File: src/rtl/rv_inst_encoder_if.sv
// Request/response bus of the RV64I/M instruction encoder.
// Requester and consumer sit on the master side; the encoder sits on the slave side.
interface rv_inst_encoder_if;
    logic        in_valid;
    logic        in_ready;
    logic [2:0]  in_fmt;
    logic [6:0]  in_opcode;
    logic [2:0]  in_funct3;
    logic [6:0]  in_funct7;
    logic [4:0]  in_rd;
    logic [4:0]  in_rs1;
    logic [4:0]  in_rs2;
    logic [31:0] in_imm;
    logic        out_valid;
    logic        out_ready;
    logic [31:0] out_inst;
    logic        out_last;
    logic        out_err;

    modport master (
        output in_valid, in_fmt, in_opcode, in_funct3, in_funct7,
               in_rd, in_rs1, in_rs2, in_imm, out_ready,
        input  in_ready, out_valid, out_inst, out_last, out_err
    );

    modport slave (
        input  in_valid, in_fmt, in_opcode, in_funct3, in_funct7,
               in_rd, in_rs1, in_rs2, in_imm, out_ready,
        output in_ready, out_valid, out_inst, out_last, out_err
    );
endinterface

File: src/rtl/rv_inst_encoder.sv
// Streaming RV64I/M instruction encoder with LI pseudo-op expansion.
// One registered output word; a pending ADDIW/ADDI of an LI pair is held in SECOND.
module rv_inst_encoder #(
    parameter int XLEN      = 64,
    parameter bit CHECK_IMM = 1'b1
) (
    input  logic               clk,
    input  logic               reset_n,
    rv_inst_encoder_if.slave   bus
);
    typedef enum logic {IDLE, SECOND} state_t;

    typedef struct packed {
        logic [31:0] inst;
        logic        last;
        logic        err;
    } word_t;

    localparam logic [6:0] OP_LUI  = 7'b0110111;
    localparam logic [6:0] OP_ADDI = 7'b0010011;
    localparam logic [6:0] OP_LO   = (XLEN == 64) ? 7'b0011011 : OP_ADDI;

    state_t state, nxt_state;
    word_t  out_q, nxt_out;
    word_t  sec_q, nxt_sec;
    logic   out_vld, nxt_vld;
    logic   in_rdy;

    // ---- combinational encode of the presented request
    word_t       enc, enc_sec;
    logic        enc_two, bad, rsvd;
    logic        fits12, fits_b, fits_j;
    logic [19:0] li_hi;
    logic signed [31:0] imm_s;
    logic [31:0] imm;

    assign imm    = bus.in_imm;
    assign imm_s  = bus.in_imm;
    assign fits12 = (imm_s >= -32'sd2048) && (imm_s <= 32'sd2047);
    assign fits_b = (imm_s >= -32'sd4096) && (imm_s <= 32'sd4094) && !imm[0];
    assign fits_j = (imm_s >= -32'sd1048576) && (imm_s <= 32'sd1048574) && !imm[0];
    // (imm + 0x800) >> 12: the 0x800 carries into bit 12 exactly when imm[11] is set
    assign li_hi  = imm[31:12] + {19'd0, imm[11]};

    always_comb begin
        enc     = '0;
        enc_sec = '0;
        enc_two = 1'b0;
        bad     = 1'b0;
        rsvd    = 1'b0;
        unique case (bus.in_fmt)
            3'd0: enc.inst = {bus.in_funct7, bus.in_rs2, bus.in_rs1, bus.in_funct3,
                              bus.in_rd, bus.in_opcode};
            3'd1: begin
                enc.inst = {imm[11:0], bus.in_rs1, bus.in_funct3, bus.in_rd, bus.in_opcode};
                bad      = !fits12;
            end
            3'd2: begin
                enc.inst = {imm[11:5], bus.in_rs2, bus.in_rs1, bus.in_funct3,
                            imm[4:0], bus.in_opcode};
                bad      = !fits12;
            end
            3'd3: begin
                enc.inst = {imm[12], imm[10:5], bus.in_rs2, bus.in_rs1, bus.in_funct3,
                            imm[4:1], imm[11], bus.in_opcode};
                bad      = !fits_b;
            end
            3'd4: enc.inst = {imm[19:0], bus.in_rd, bus.in_opcode};
            3'd5: begin
                enc.inst = {imm[20], imm[10:1], imm[11], imm[19:12], bus.in_rd, bus.in_opcode};
                bad      = !fits_j;
            end
            3'd6: begin
                if (fits12) begin
                    enc.inst = {imm[11:0], 5'd0, 3'b000, bus.in_rd, OP_ADDI};
                end else begin
                    enc.inst = {li_hi, bus.in_rd, OP_LUI};
                    // low part equals imm[11:0] reinterpreted as signed 12 bits
                    if (imm[11:0] != 12'd0) begin
                        enc_two      = 1'b1;
                        enc_sec.inst = {imm[11:0], bus.in_rd, 3'b000, bus.in_rd, OP_LO};
                        enc_sec.last = 1'b1;
                    end
                end
            end
            default: rsvd = 1'b1;
        endcase
        enc.last = !enc_two;
        if (rsvd || (CHECK_IMM && bad)) begin
            enc     = '{inst: 32'h0, last: 1'b1, err: 1'b1};
            enc_two = 1'b0;
        end
    end

    // ---- next-state / output register control
    always_comb begin
        nxt_state = state;
        nxt_out   = out_q;
        nxt_sec   = sec_q;
        nxt_vld   = out_vld;
        in_rdy    = (state == IDLE) && (!out_vld || bus.out_ready);
        if (bus.in_valid && in_rdy) begin
            nxt_out = enc;
            nxt_vld = 1'b1;
            if (enc_two) begin
                nxt_state = SECOND;
                nxt_sec   = enc_sec;
            end
        end else if (state == SECOND && bus.out_ready) begin
            nxt_out   = sec_q;
            nxt_state = IDLE;
        end else if (out_vld && bus.out_ready) begin
            nxt_vld = 1'b0;
        end
    end

    always_ff @(posedge clk or negedge reset_n) begin
        if (!reset_n) begin
            state   <= IDLE;
            out_q   <= '0;
            sec_q   <= '0;
            out_vld <= 1'b0;
        end else begin
            state   <= nxt_state;
            out_q   <= nxt_out;
            sec_q   <= nxt_sec;
            out_vld <= nxt_vld;
        end
    end

    assign bus.in_ready  = in_rdy;
    assign bus.out_valid = out_vld;
    assign bus.out_inst  = out_q.inst;
    assign bus.out_last  = out_q.last;
    assign bus.out_err   = out_q.err;
endmodule

File: src/flat_wrapper.sv
// flat-port wrapper written by rule: the top's interface ports become plain ports
module rv_inst_encoder_flat 
#(
    parameter int XLEN      = 64,
    parameter bit CHECK_IMM = 1'b1
)
  (clk, reset_n, bus_in_valid, bus_in_fmt, bus_in_opcode, bus_in_funct3, bus_in_funct7, bus_in_rd, bus_in_rs1, bus_in_rs2, bus_in_imm, bus_out_ready, bus_in_ready, bus_out_valid, bus_out_inst, bus_out_last, bus_out_err);
  rv_inst_encoder_if bus_i ();
  input  logic clk;
  input  logic reset_n;
  input wire logic [$bits(bus_i.in_valid)-1:0] bus_in_valid;
  input wire logic [$bits(bus_i.in_fmt)-1:0] bus_in_fmt;
  input wire logic [$bits(bus_i.in_opcode)-1:0] bus_in_opcode;
  input wire logic [$bits(bus_i.in_funct3)-1:0] bus_in_funct3;
  input wire logic [$bits(bus_i.in_funct7)-1:0] bus_in_funct7;
  input wire logic [$bits(bus_i.in_rd)-1:0] bus_in_rd;
  input wire logic [$bits(bus_i.in_rs1)-1:0] bus_in_rs1;
  input wire logic [$bits(bus_i.in_rs2)-1:0] bus_in_rs2;
  input wire logic [$bits(bus_i.in_imm)-1:0] bus_in_imm;
  input wire logic [$bits(bus_i.out_ready)-1:0] bus_out_ready;
  output wire logic [$bits(bus_i.in_ready)-1:0] bus_in_ready;
  output wire logic [$bits(bus_i.out_valid)-1:0] bus_out_valid;
  output wire logic [$bits(bus_i.out_inst)-1:0] bus_out_inst;
  output wire logic [$bits(bus_i.out_last)-1:0] bus_out_last;
  output wire logic [$bits(bus_i.out_err)-1:0] bus_out_err;
  assign bus_i.in_valid = bus_in_valid;
  assign bus_i.in_fmt = bus_in_fmt;
  assign bus_i.in_opcode = bus_in_opcode;
  assign bus_i.in_funct3 = bus_in_funct3;
  assign bus_i.in_funct7 = bus_in_funct7;
  assign bus_i.in_rd = bus_in_rd;
  assign bus_i.in_rs1 = bus_in_rs1;
  assign bus_i.in_rs2 = bus_in_rs2;
  assign bus_i.in_imm = bus_in_imm;
  assign bus_i.out_ready = bus_out_ready;
  assign bus_in_ready = bus_i.in_ready;
  assign bus_out_valid = bus_i.out_valid;
  assign bus_out_inst = bus_i.out_inst;
  assign bus_out_last = bus_i.out_last;
  assign bus_out_err = bus_i.out_err;
  rv_inst_encoder #(.XLEN(XLEN), .CHECK_IMM(CHECK_IMM)) u_core (.clk(clk), .reset_n(reset_n), .bus(bus_i));
endmodule
File: config.mk
export PLATFORM = ihp-sg13g2
export DESIGN_NAME = rv_inst_encoder_flat
export DESIGN_NICKNAME = d
export VERILOG_FILES = /design/src/rtl/rv_inst_encoder_if.sv /design/src/rtl/rv_inst_encoder.sv /design/src/flat_wrapper.sv
export SDC_FILE = /design/constraint.sdc
export NUM_CORES = 1
export LEC_CHECK = 0
export BUFFER_PORTS_ARGS = -buffer_cell sg13g2_buf_2
export CAP_MARGIN = 30
export CORE_UTILIZATION = 59
export CTS_CLUSTER_DIAMETER = 50
export DETAILED_ROUTE_END_ITERATION = 10
export PLACE_DENSITY = 0.95
export SYNTH_ARGS = -nofsm -noshare
export SYNTH_HDL_FRONTEND = slang
export SYNTH_SLANG_ARGS = --single-unit
File: constraint.sdc
create_clock -name clk -period 2.5 [get_ports clk]
set_input_delay 0.125 -clock clk [delete_from_list [all_inputs] [get_ports clk]]
set_output_delay 0.125 -clock clk [all_outputs]
set_load 0.05 [all_outputs]
==> run_results.csv, run 1 <==
group,metric,value,unit
outcome,status,"finished clean",
clocking,root_buffer,"buf_4",
timing,setup-violations-final,0,
routing,wl_per_cell,30.7,µm
routing,routed-wl-metal3,7750,µm
routing,drc_errors,0,
logic_synthesis,ys_warn_count,1,
die,die_w,142,µm
placed_design,dpl_cell_area,7610,µm²
power,power_density,312,nW/µm²
global_routing,grt_pass1_wl,26600,µm
power,vdd_ir_drop_max,6.70,mV
logic_synthesis,yosys-top-cells-area,"dfrbpq_1, o21ai_1, a22oi_1",
power,sequentialPowerShare,60.4,%
logic_synthesis,synth_top_area_share,39.2,%
clocking,htree_num_levels,3,
placed_design,dp_hpwl,14500,µm
die,io_pins,107,
timing,final_hold_viol_count,0,
finish,antenna_cells,0,
logic_synthesis,synth_area_leader_cell,"dfrbpq_1",
timing,setup_tns,0,ns
clocking,cts_made_buffers,9,
routing,wl_metal4,1550,µm
timing,skew,0.00454,ns
timing,slew_violations,0,
flow_run,maxCapViolations,0,
routing,drtAntennaViolNets,0,
die,std_cell_rows,27,
finish,design_area,7750,µm²
logic_synthesis,syn_avg_cell_area,14.9,µm²
clocking,postCtsHoldBufs,0,
hold_path,hold_class,"in -> reg",
logic_synthesis,seq_area_frac_synth,39.2,%
die,core,10900,µm²
power,internal_power,1.75,mW
power,power_frac_comb,26.6,%
clocking,cts_setup_buffers,0,
routing,via_per_inst,7.03,
routing,routed_wl,17500,µm
logic_synthesis,ys_ff_latch,54,
die,n_tap_cell,0,
clocking,cts_buffer_depth,2,
global_routing,grt_start_max_net_pins,9,
logic_synthesis,synth_common_cells,"o21ai_1, dfrbpq_1, a22oi_1",
routing,top_layer_used,"Metal5",
setup_path,crit_fanout,8,
logic_synthesis,synth-main-ff-cell,"dfrbpq_1",
logic_synthesis,yosysMostFrequentCell,"o21ai_1",
finish,post-route-util,71.3,%
timing,fmax,0.499,GHz
clocking,clkSlewWorstSetupHoldPaths,0.05,ns
global_routing,track_usage,11.7,%
power,p_sw,0.664,mW
routing,wl_metal2,8200,µm
finish,drive_gt1_share,21.7,%
hold_path,min_from,"bus_in_opcode[3]",
timing,fin_crit_sh,80.2,%
finish,finalNetCount,642,
clocking,clk_latency,0.23,ns
power,pwr-share-clk,13.0,%
finish,syn_to_final_growth,14.8,%
placed_design,numPortBuffers,106,
finish,stdcell_count,571,
clocking,clock-sinks,54,
setup_path,crit_arrival,2.12,ns
placed_design,dp.cells,560,
routing,drt_iter0_markers,404,
logic_synthesis,ys_types,31,
routing,vias,4013,
timing,worst_pin_slew,0.586,ns
power,switching_share,27.5,%
logic_synthesis,synthesis.nets,525,
clocking,cts_tree,"built",
routing,drtPass1Iterations,4,
timing,slew-limit-headroom,76.6,%
die,die_h,142,µm
setup_path,endpoint_kind,"flop",
setup_path,worstSetupStartpoint,"u_core.state",
timing,post-route-min-period,2.00,ns
timing,rsz0062_at_grt,"no",
setup_path,r2r-start,"u_core.state",
clocking,ctsResizeCount,0,
die,start_util,62.0,%
setup_path,worst_ep_required_time,2.62,ns
global_routing,antenna_found_initial,0,
timing,drv_fanout,0,
power,cellLeakagePower,243,nW
setup_path,crit_type,"reg -> reg",
die,dieArea,20100,µm²
global_routing,grt-ovfl-total,0,
logic_synthesis,syn_area,6750,µm²
global_routing,grt_pass1_vias,3880,
logic_synthesis,syn_inst,454,
setup_path,start_kind,"flop",
placed_design,place.gp.congestion,0.545,
-- path summary, 6_finish.rpt --
kind | end | slack, ns | cells past startpoint
min reg2reg | u_core.bus.out_inst[12] | 0.29 | 2
max reg2reg | u_core.sec_q[32] | 0.50 | 7
min | u_core.bus.out_inst[3] | 0.08 | 3
max in group asynchronous | u_core.sec_q[21] | 1.65 | 4
max | u_core.sec_q[32] | 0.50 | 7
min in group asynchronous | u_core.sec_q[27] | 0.10 | 1
-- cell type report --
class	count	area, µm²
clock inverter	2	10.9
clock buffer	9	131
inverter	32	174
fill	516	3130
sequential	54	2650
timing repair buffer	146	1250
multi-input combinational	328	3540
-- power groups by stage --
| stage | Clock (mW) | Combinational, mW | Sequential, mW |
|---|---|---|---|
| after floorplan | 0 | 0.255 | 1.63 |
| after global placement | 0 | 0.623 | 1.47 |
| after detailed placement | 0 | 0.639 | 1.47 |
| after CTS | 0.320 | 0.641 | 1.46 |
| after global routing | 0.351 | 0.689 | 1.47 |
| final | 0.314 | 0.644 | 1.46 |
-- flip-flops by register name, summed over array words and instances, names as in the netlist --
name,cells
u_core.bus.out_inst,32
u_core.sec_q,18
u_core.bus.out_err,1
u_core.bus.out_last,1
u_core.bus.out_valid,1
u_core.state,1
-- per-stage QoR --
stage | total power [mW] | setup WS (ns) | hold slack (ns)
global route | 2.51 | 0.410 | 0.0644
floorplan | 1.88 | 1.14 | 0.207
CTS | 2.42 | 0.563 | 0.0709
detailed placement | 2.11 | 0.571 | 0.279
global placement | 2.09 | 0.660 | 0.275
finish | 2.42 | 0.496 | 0.0800
-- critical path, stage by stage (launching register included) --
cell	delay, ns
dfrbpq_1	0.23
nor2b_1	0.16
nand2b_1	0.24
buf_1	0.19
inv_1	0.10
nand4_1	0.49
buf_1	0.29
mux2_1	0.18
-- kinds of logic (layout without fill, tap and decap cells) --
| family | count (synthesis) | count (layout) | share of synthesized area (%) |
|---|---|---|---|
| AND/OR/NAND/NOR | 148 | 148 | 20.6 |
| AO/OA/AOI/OAI | 142 | 142 | 22.4 |
| buffers and inverters | 72 | 189 | 8.39 |
| flip-flops | 54 | 54 | 39.2 |
| multiplexers | 23 | 23 | 6.19 |
| XOR/XNOR | 15 | 15 | 3.23 |
-- cell usage in the layout, fill, tap and decap left out --
| master | n |
|---|---|
| a21o_1 | 3 |
| a21oi_1 | 15 |
| a221oi_1 | 25 |
| a22oi_1 | 41 |
| and2_1 | 7 |
| and3_1 | 3 |
| buf_1 | 40 |
| buf_2 | 106 |
| buf_4 | 9 |
| dfrbpq_1 | 54 |
| inv_1 | 34 |
| mux2_1 | 23 |
| nand2_1 | 27 |
| nand2b_1 | 17 |
| nand2b_2 | 5 |
| nand3_1 | 12 |
| nand3b_1 | 3 |
| nand4_1 | 9 |
| nor2_1 | 23 |
| nor2_2 | 1 |
| nor2b_1 | 12 |
| nor3_1 | 3 |
| nor3_2 | 1 |
| nor4_1 | 7 |
| nor4_2 | 2 |
| o21ai_1 | 58 |
| or2_1 | 11 |
| or4_1 | 5 |
| xnor2_1 | 12 |
| xor2_1 | 3 |
-- layer usage --
layer	vias to the layer above	GRT usage, %
Metal4	7	0.300
Metal5	-	0
Metal1	1912	-
Metal2	1814	29.6
Metal3	280	18.3
Power figures use the tool's default switching activity.
==> run 2, diff against run 1 <==
--- a/config.mk
+++ b/config.mk
@@ -5,12 +5,13 @@
 export SDC_FILE = /design/constraint.sdc
 export NUM_CORES = 1
 export LEC_CHECK = 0
+export ABC_AREA = 1
 export BUFFER_PORTS_ARGS = -buffer_cell sg13g2_buf_2
 export CAP_MARGIN = 30
-export CORE_UTILIZATION = 59
+export CORE_UTILIZATION = 55
 export CTS_CLUSTER_DIAMETER = 50
 export DETAILED_ROUTE_END_ITERATION = 10
-export PLACE_DENSITY = 0.95
+export PLACE_DENSITY = 0.92
 export SYNTH_ARGS = -nofsm -noshare
 export SYNTH_HDL_FRONTEND = slang
 export SYNTH_SLANG_ARGS = --single-unit
==> constraint.sdc (replaced) <==
create_clock -name clk -period 1.9 [get_ports clk]
set_input_delay 0.095 -clock clk [delete_from_list [all_inputs] [get_ports clk]]
set_output_delay 0.095 -clock clk [all_outputs]
set_load 0.05 [all_outputs]
==> run 2 against run 1 <==
Global-route usage fell by 1.1 points. Maximum frequency rose by 21%. Setup slack got worse by 0.25 ns. Register-to-register slack got worse by 0.25 ns. Non-clock buffer count fell by 5. Routed wire length fell by 4.6%. Clock power rose by 31%. Cell count rose by 11%. Clock-buffer cell count did not move. Core utilization fell by 7.1 points. Die area rose by 6.0%.
==> run_results.csv, run 2 <==
group,metric,value,unit
power,cellLeakagePower,308,nW
logic_synthesis,synthesis.nets,576,
routing,drt_iter0_markers,418,
clocking,root_buffer,"buf_4",
routing,wl_per_cell,26.4,µm
setup_path,worstSetupStartpoint,"u_core.state",
timing,fmax,0.604,GHz
outcome,status,"finished clean",
die,io_pins,107,
die,std_cell_rows,29,
power,power_density,406,nW/µm²
logic_synthesis,synth_top_area_share,39.0,%
routing,via_per_inst,6.28,
setup_path,slowest_delay,0.30,ns
die,dieArea,21400,µm²
setup_path,path_buf_inv,3,
clocking,cts_buffer_depth,2,
setup_path,reg2reg_to,"u_core.sec_q[19]",
global_routing,grt_start_max_net_pins,9,
timing,skew,0.00506,ns
logic_synthesis,yosysMostFrequentCell,"nand2_1",
timing,setup_tns,0,ns
die,die_w,146,µm
timing,slew_violations,0,
setup_path,start_kind,"flop",
setup_path,endpoint_kind,"flop",
finish,antenna_cells,0,
die,core,12100,µm²
logic_synthesis,synth_area_leader_cell,"dfrbpq_1",
finish,stdcell_count,634,
routing,routed_wl,16700,µm
clocking,cts_tree,"built",
placed_design,place.gp.congestion,0.587,
routing,vias,3984,
hold_path,hold_end,"u_core.state",
global_routing,track_usage,10.7,%
power,vdd_ir_drop_max,5.46,mV
clocking,postCtsHoldBufs,0,
hold_path,hold_class,"in -> reg",
finish,final_common_cell,"buf_2",
setup_path,reg2reg_depth,8,
global_routing,grt-ovfl-total,0,
logic_synthesis,yosys-top-cells-area,"dfrbpq_1, nand2_1, o21ai_1",
clocking,cts_made_buffers,9,
die,die_h,146,µm
placed_design,numPortBuffers,106,
finish,design_area,7760,µm²
routing,drtPass1Iterations,5,
setup_path,crit_arrival,1.76,ns
clocking,ctsResizeCount,0,
timing,post-route-min-period,1.65,ns
setup_path,crit_path_top_delay_cell,"nand3_1",
placed_design,dp_hpwl,14000,µm
setup_path,cp_top_family,"simple AND/OR/NAND/NOR gates",
logic_synthesis,ys_types,31,
flow_run,maxCapViolations,0,
logic_synthesis,seq_area_frac_synth,39.0,%
hold_path,min_path_cells,2,
finish,largest_reg_flops,32,
logic_synthesis,synth-main-ff-cell,"dfrbpq_1",
clocking,cts_setup_buffers,0,
placed_design,dp.cells,623,
setup_path,crit_type,"reg -> reg",
die,start_util,56.1,%
logic_synthesis,ys_ff_latch,54,
finish,final_cell_mix,"buf_2, nand2_1, nor2_1, o21ai_1, dfrbpq_1",
setup_path,crit_fanout,8,
placed_design,dpl_cell_area,7620,µm²
global_routing,grt_pass1_vias,3928,
clocking,htree_num_levels,3,
timing,final_hold_viol_count,0,
finish,drive_gt1_share,26.2,%
timing,slew-limit-headroom,79.5,%
timing,drv_fanout,0,
timing,rsz0062_at_grt,"no",
logic_synthesis,syn_avg_cell_area,13.4,µm²
clocking,clk_latency,0.23,ns
setup_path,r2r_slack,0.25,ns
finish,syn_to_final_growth,14.3,%
routing,drtAntennaViolNets,0,
logic_synthesis,syn_area,6790,µm²
setup_path,crit_top_cell,"inv_1",
setup_path,worst_ep_required_time,2.01,ns
clocking,clkSlewWorstSetupHoldPaths,0.05,ns
hold_path,min_from,"bus_out_ready",
logic_synthesis,syn_inst,505,
timing,setup_slack,0.245,ns
setup_path,worstPathCellList,"inv_1, o21ai_1, inv_1, nand2_1, a21oi_1, nand3_1, buf_1, mux2_1",
clocking,clock-sinks,54,
die,n_tap_cell,0,
timing,worst_pin_slew,0.513,ns
logic_synthesis,ys_warn_count,1,
global_routing,antenna_found_initial,0,
timing,fin_crit_sh,87.1,%
timing,setup-violations-final,0,
finish,finalNetCount,705,
logic_synthesis,synth_common_cells,"nand2_1, nor2_1, dfrbpq_1, o21ai_1, inv_1",
routing,drc_errors,0,
global_routing,grt_pass1_wl,25900,µm
placed_design,post-place-ws,0.272,ns
setup_path,r2r-start,"u_core.state",
-- run 2: cell count changes after synthesis, moves of 10 or more --
| cell | change |
|---|---|
| a21oi_1 | +18 |
| a21oi_2 | +14 |
| a221oi_1 | -20 |
| a22oi_1 | -26 |
| buf_1 | -19 |
| inv_1 | +13 |
| mux2_1 | -15 |
| nand2_1 | +71 |
| nand2_2 | +27 |
| nor2_1 | +37 |
| or2_1 | -11 |
| xnor2_1 | -10 |
-- run 2: metal layers --
metal / wire, µm / vias up / global-route usage [%]
Metal5: 36 / - / 0
Metal4: 1100 / 10 / 0.152
Metal3: 7390 / 215 / 16.5
Metal2: 8190 / 1791 / 27.4
Metal1: - / 1968 / -
-- run 2: area by class of cell --
type / count / area, µm²
inverter: 47 / 263
clock buffer: 9 / 131
clock inverter: 2 / 10.9
multi-input combinational: 381 / 3480
sequential: 54 / 2650
fill: 673 / 4340
timing repair buffer: 141 / 1230
-- run 2: report_power, final --
group | switching (mW) | internal, mW
clock network | 0.234 | 0.178
registers | 0.0864 | 1.83
logic | 0.562 | 0.264
-- run 2: worst max-delay path by stage --
stage | to | slack, ns | cells past startpoint
floorplan | u_core.bus.out_inst[26] | 0.45 | 11
global placement | u_core.bus.out_inst[28] | 0.35 | 13
detailed placement | u_core.sec_q[19] | 0.27 | 10
CTS | u_core.sec_q[19] | 0.27 | 8
global route | u_core.sec_q[19] | 0.11 | 8
finish | u_core.sec_q[19] | 0.25 | 8
-- run 2: worst register-to-register path, stage delays in order (launching register included) --
cell and delay [ns]:
dfrbpq_1 0.19, inv_1 0.05, o21ai_1 0.05, inv_1 0.06, nand2_1 0.26, a21oi_1 0.14
nand3_1 0.30, buf_1 0.28, mux2_1 0.21
-- run 2: logic make-up (layout without fill, tap and decap cells) --
kind of cell | after synthesis | in the layout | synth area share, %
flip-flops | 54 | 54 | 39.0
XOR/XNOR | 3 | 3 | 0.641
AO/OA/AOI/OAI | 121 | 121 | 18.1
AND/OR/NAND/NOR | 249 | 249 | 30.4
multiplexers | 8 | 8 | 2.14
buffers and inverters | 70 | 199 | 9.78
-- run 2: through the flow --
stage	hold WS [ns]	total power [mW]	util, %
after global routing	0.00821	3.28	64.2
after floorplan	0.176	2.48	-
final	0.0361	3.15	64.2
after detailed placement	0.274	2.75	63.0
after CTS	0.0218	3.16	64.2
after global placement	0.255	2.72	63.0
==> run 3, diff against run 2 <==
--- a/config.mk
+++ b/config.mk
@@ -7,7 +7,7 @@
 export LEC_CHECK = 0
 export ABC_AREA = 1
 export BUFFER_PORTS_ARGS = -buffer_cell sg13g2_buf_2
-export CAP_MARGIN = 30
+export CAP_MARGIN = 20
 export CORE_UTILIZATION = 55
 export CTS_CLUSTER_DIAMETER = 50
 export DETAILED_ROUTE_END_ITERATION = 10
==> constraint.sdc (replaced) <==
create_clock -name clk -period 1.9 [get_ports clk]
set_input_delay 0.57 -clock clk [delete_from_list [all_inputs] [get_ports clk]]
set_output_delay 0.57 -clock clk [all_outputs]
set_load 0.05 [all_outputs]
==> run 3 against run 2 <==
Via count rose by 0.35%. Die area did not move. Core utilization rose by 1.9 points. Largest power group unchanged.
==> run_results.csv, run 3 (synthesized netlist as in run 2, its figures left out) <==
group,metric,value,unit
setup_path,crit_path_top_delay_cell,"nand2_1",
global_routing,grt_pass1_wl,25800,µm
timing,skew,0.00546,ns
clocking,htree_num_levels,3,
routing,vias,3998,
routing,via_per_inst,6.14,
timing,rsz0062_at_grt,"no",
timing,slew-limit-headroom,87.1,%
global_routing,grt_start_max_net_pins,9,
finish,final_common_cell,"buf_2",
routing,wl_per_cell,25.6,µm
power,power_frac_comb,26.6,%
clocking,postCtsHoldBufs,0,
setup_path,endpoint_kind,"flop",
die,die_w,146,µm
timing,post-route-min-period,1.71,ns
setup_path,crit_fanout,8,
power,pwr-share-clk,12.7,%
clocking,clk_latency,0.23,ns
clocking,cts_tree,"built",
die,die_h,146,µm
finish,finalNetCount,722,
finish,largest_reg_flops,32,
finish,stdcell_count,651,
power,vdd_ir_drop_max,5.44,mV
timing,worst_pin_slew,0.324,ns
placed_design,dp.cells,640,
routing,drtAntennaViolNets,0,
timing,finalHoldWorstSlack,0.295,ns
finish,drive_gt1_share,27.2,%
setup_path,worstPathCellList,"buf_2, nand2_2, nor2_1, nand2_1, nor2b_1, nand3_1, nand2_2, inv_4, nand2_2, nor2b_2, buf_8, buf_8, nand2_1, a21oi_1",
finish,seqCellArea,2650,µm²
global_routing,antenna_found_initial,0,
die,dieArea,21400,µm²
setup_path,crit_arrival,1.82,ns
global_routing,track_usage,10.6,%
clocking,root_buffer,"buf_4",
power,p_sw,0.872,mW
global_routing,grt-ovfl-total,0,
finish,antenna_cells,0,
routing,routed-wl-metal3,7460,µm
finish,multi_input_area,3480,µm²
placed_design,place.gp.congestion,0.594,
setup_path,start_kind,"primary input",
die,io_pins,107,
power,internal_power,2.29,mW
die,n_tap_cell,0,
routing,drtPass1Iterations,6,
outcome,status,"finished clean",
power,cellLeakagePower,298,nW
hold_path,hold_class,"reg -> reg",
clocking,clkSlewWorstSetupHoldPaths,0.05,ns
finish,nFillCells,666,
timing,drv_fanout,0,
placed_design,numPortBuffers,106,
timing,fin_crit_sh,90.0,%
routing,wl_metal2,8020,µm
clocking,ctsResizeCount,0,
setup_path,crit_type,"in -> reg",
flow_run,maxCapViolations,0,
clocking,cts_buffer_depth,2,
global_routing,grt_pass1_vias,3936,
clocking,cts_made_buffers,9,
setup_path,slowest_delay,0.13,ns
die,start_util,56.1,%
timing,fmax,0.585,GHz
routing,routed_wl,16700,µm
finish,final_cell_mix,"buf_2, nand2_1, nor2_1, o21ai_1, dfrbpq_1",
clocking,clock-sinks,54,
placed_design,dp_hpwl,14000,µm
timing,final_hold_viol_count,0,
finish,syn_to_final_growth,17.7,%
die,core,12100,µm²
routing,drt_iter0_markers,354,
die,std_cell_rows,29,
setup_path,crit_top_cell,"nand2_2",
timing,setup-violations-final,0,
power,switching_share,27.6,%
power,power_density,395,nW/µm²
power,sequentialPowerShare,60.7,%
routing,wl_metal4,1180,µm
clocking,cts_setup_buffers,0,
setup_path,worst_ep_required_time,2.01,ns
routing,drc_errors,0,
timing,slew_violations,0,
-- run 3: cell types whose count changed in the layout (fill, tap and decap cells not counted), sizes merged --
cell	before	now
buf	150	167
-- run 3: worst paths after layout --
kind,start,endpoint,slack (ns),depth (start not counted)
min,u_core.sec_q[31],u_core.sec_q[31],0.29,2
max reg2reg,u_core.bus.out_valid,u_core.bus.out_inst[22],0.52,12
max,bus_in_imm[26],u_core.bus.out_inst[22],0.19,14
min in group asynchronous,reset_n,u_core.sec_q[17],0.55,1
min reg2reg,u_core.sec_q[31],u_core.sec_q[31],0.29,2
max in group asynchronous,reset_n,u_core.state,0.83,3
-- run 3: power groups by stage --
stage          Clock, mW  Sequential, mW  Combinational [mW]
3_3_place_gp           0            1.92               0.816
4_1_cts            0.411            1.92               0.843
5_1_grt            0.454            1.93               0.906
2_1_floorplan          0            2.15               0.327
6_report           0.402            1.92               0.841
3_5_place_dp           0            1.93               0.839
-- run 3: critical path, delay by kind of cell --
kind	cells	cell delay [ns]
and+or+nand+nor	9	0.85
buffers and inverters	4	0.32
AOI/OAI and AO/OA	1	0.07
-- run 3: per-layer routing --
metal / GRT usage, % / vias to the layer above / share of wire, %
Metal1: - / 2001 / -
Metal2: 26.8 / 1792 / 48
Metal3: 16.4 / 205 / 45
Metal4: 0.390 / 0 / 7.1
Metal5: 0 / - / 0
-- run 3: area by class of cell --
type / instances / share of cell area, %
sequential: 54 / 33.1
clock buffer: 9 / 1.63
inverter: 47 / 3.29
clock inverter: 2 / 0.136
timing repair buffer: 158 / 18.3
multi-input combinational: 381 / 43.6
-- run 3: stage by stage --
step                      utilization (%)  worst slack, ns  setup TNS [ns]  cell area (µm²)  power (mW)
after floorplan                         -            0.236               0             6790        2.48
after global placement               64.9           0.0601               0             7850        2.74
after detailed placement             64.9          -0.0211          -0.107             7850        2.77
after CTS                            66.1            0.224               0             7990        3.17
after global routing                 66.1            0.114               0             7990        3.29
final                                66.1            0.190               0             7990        3.16
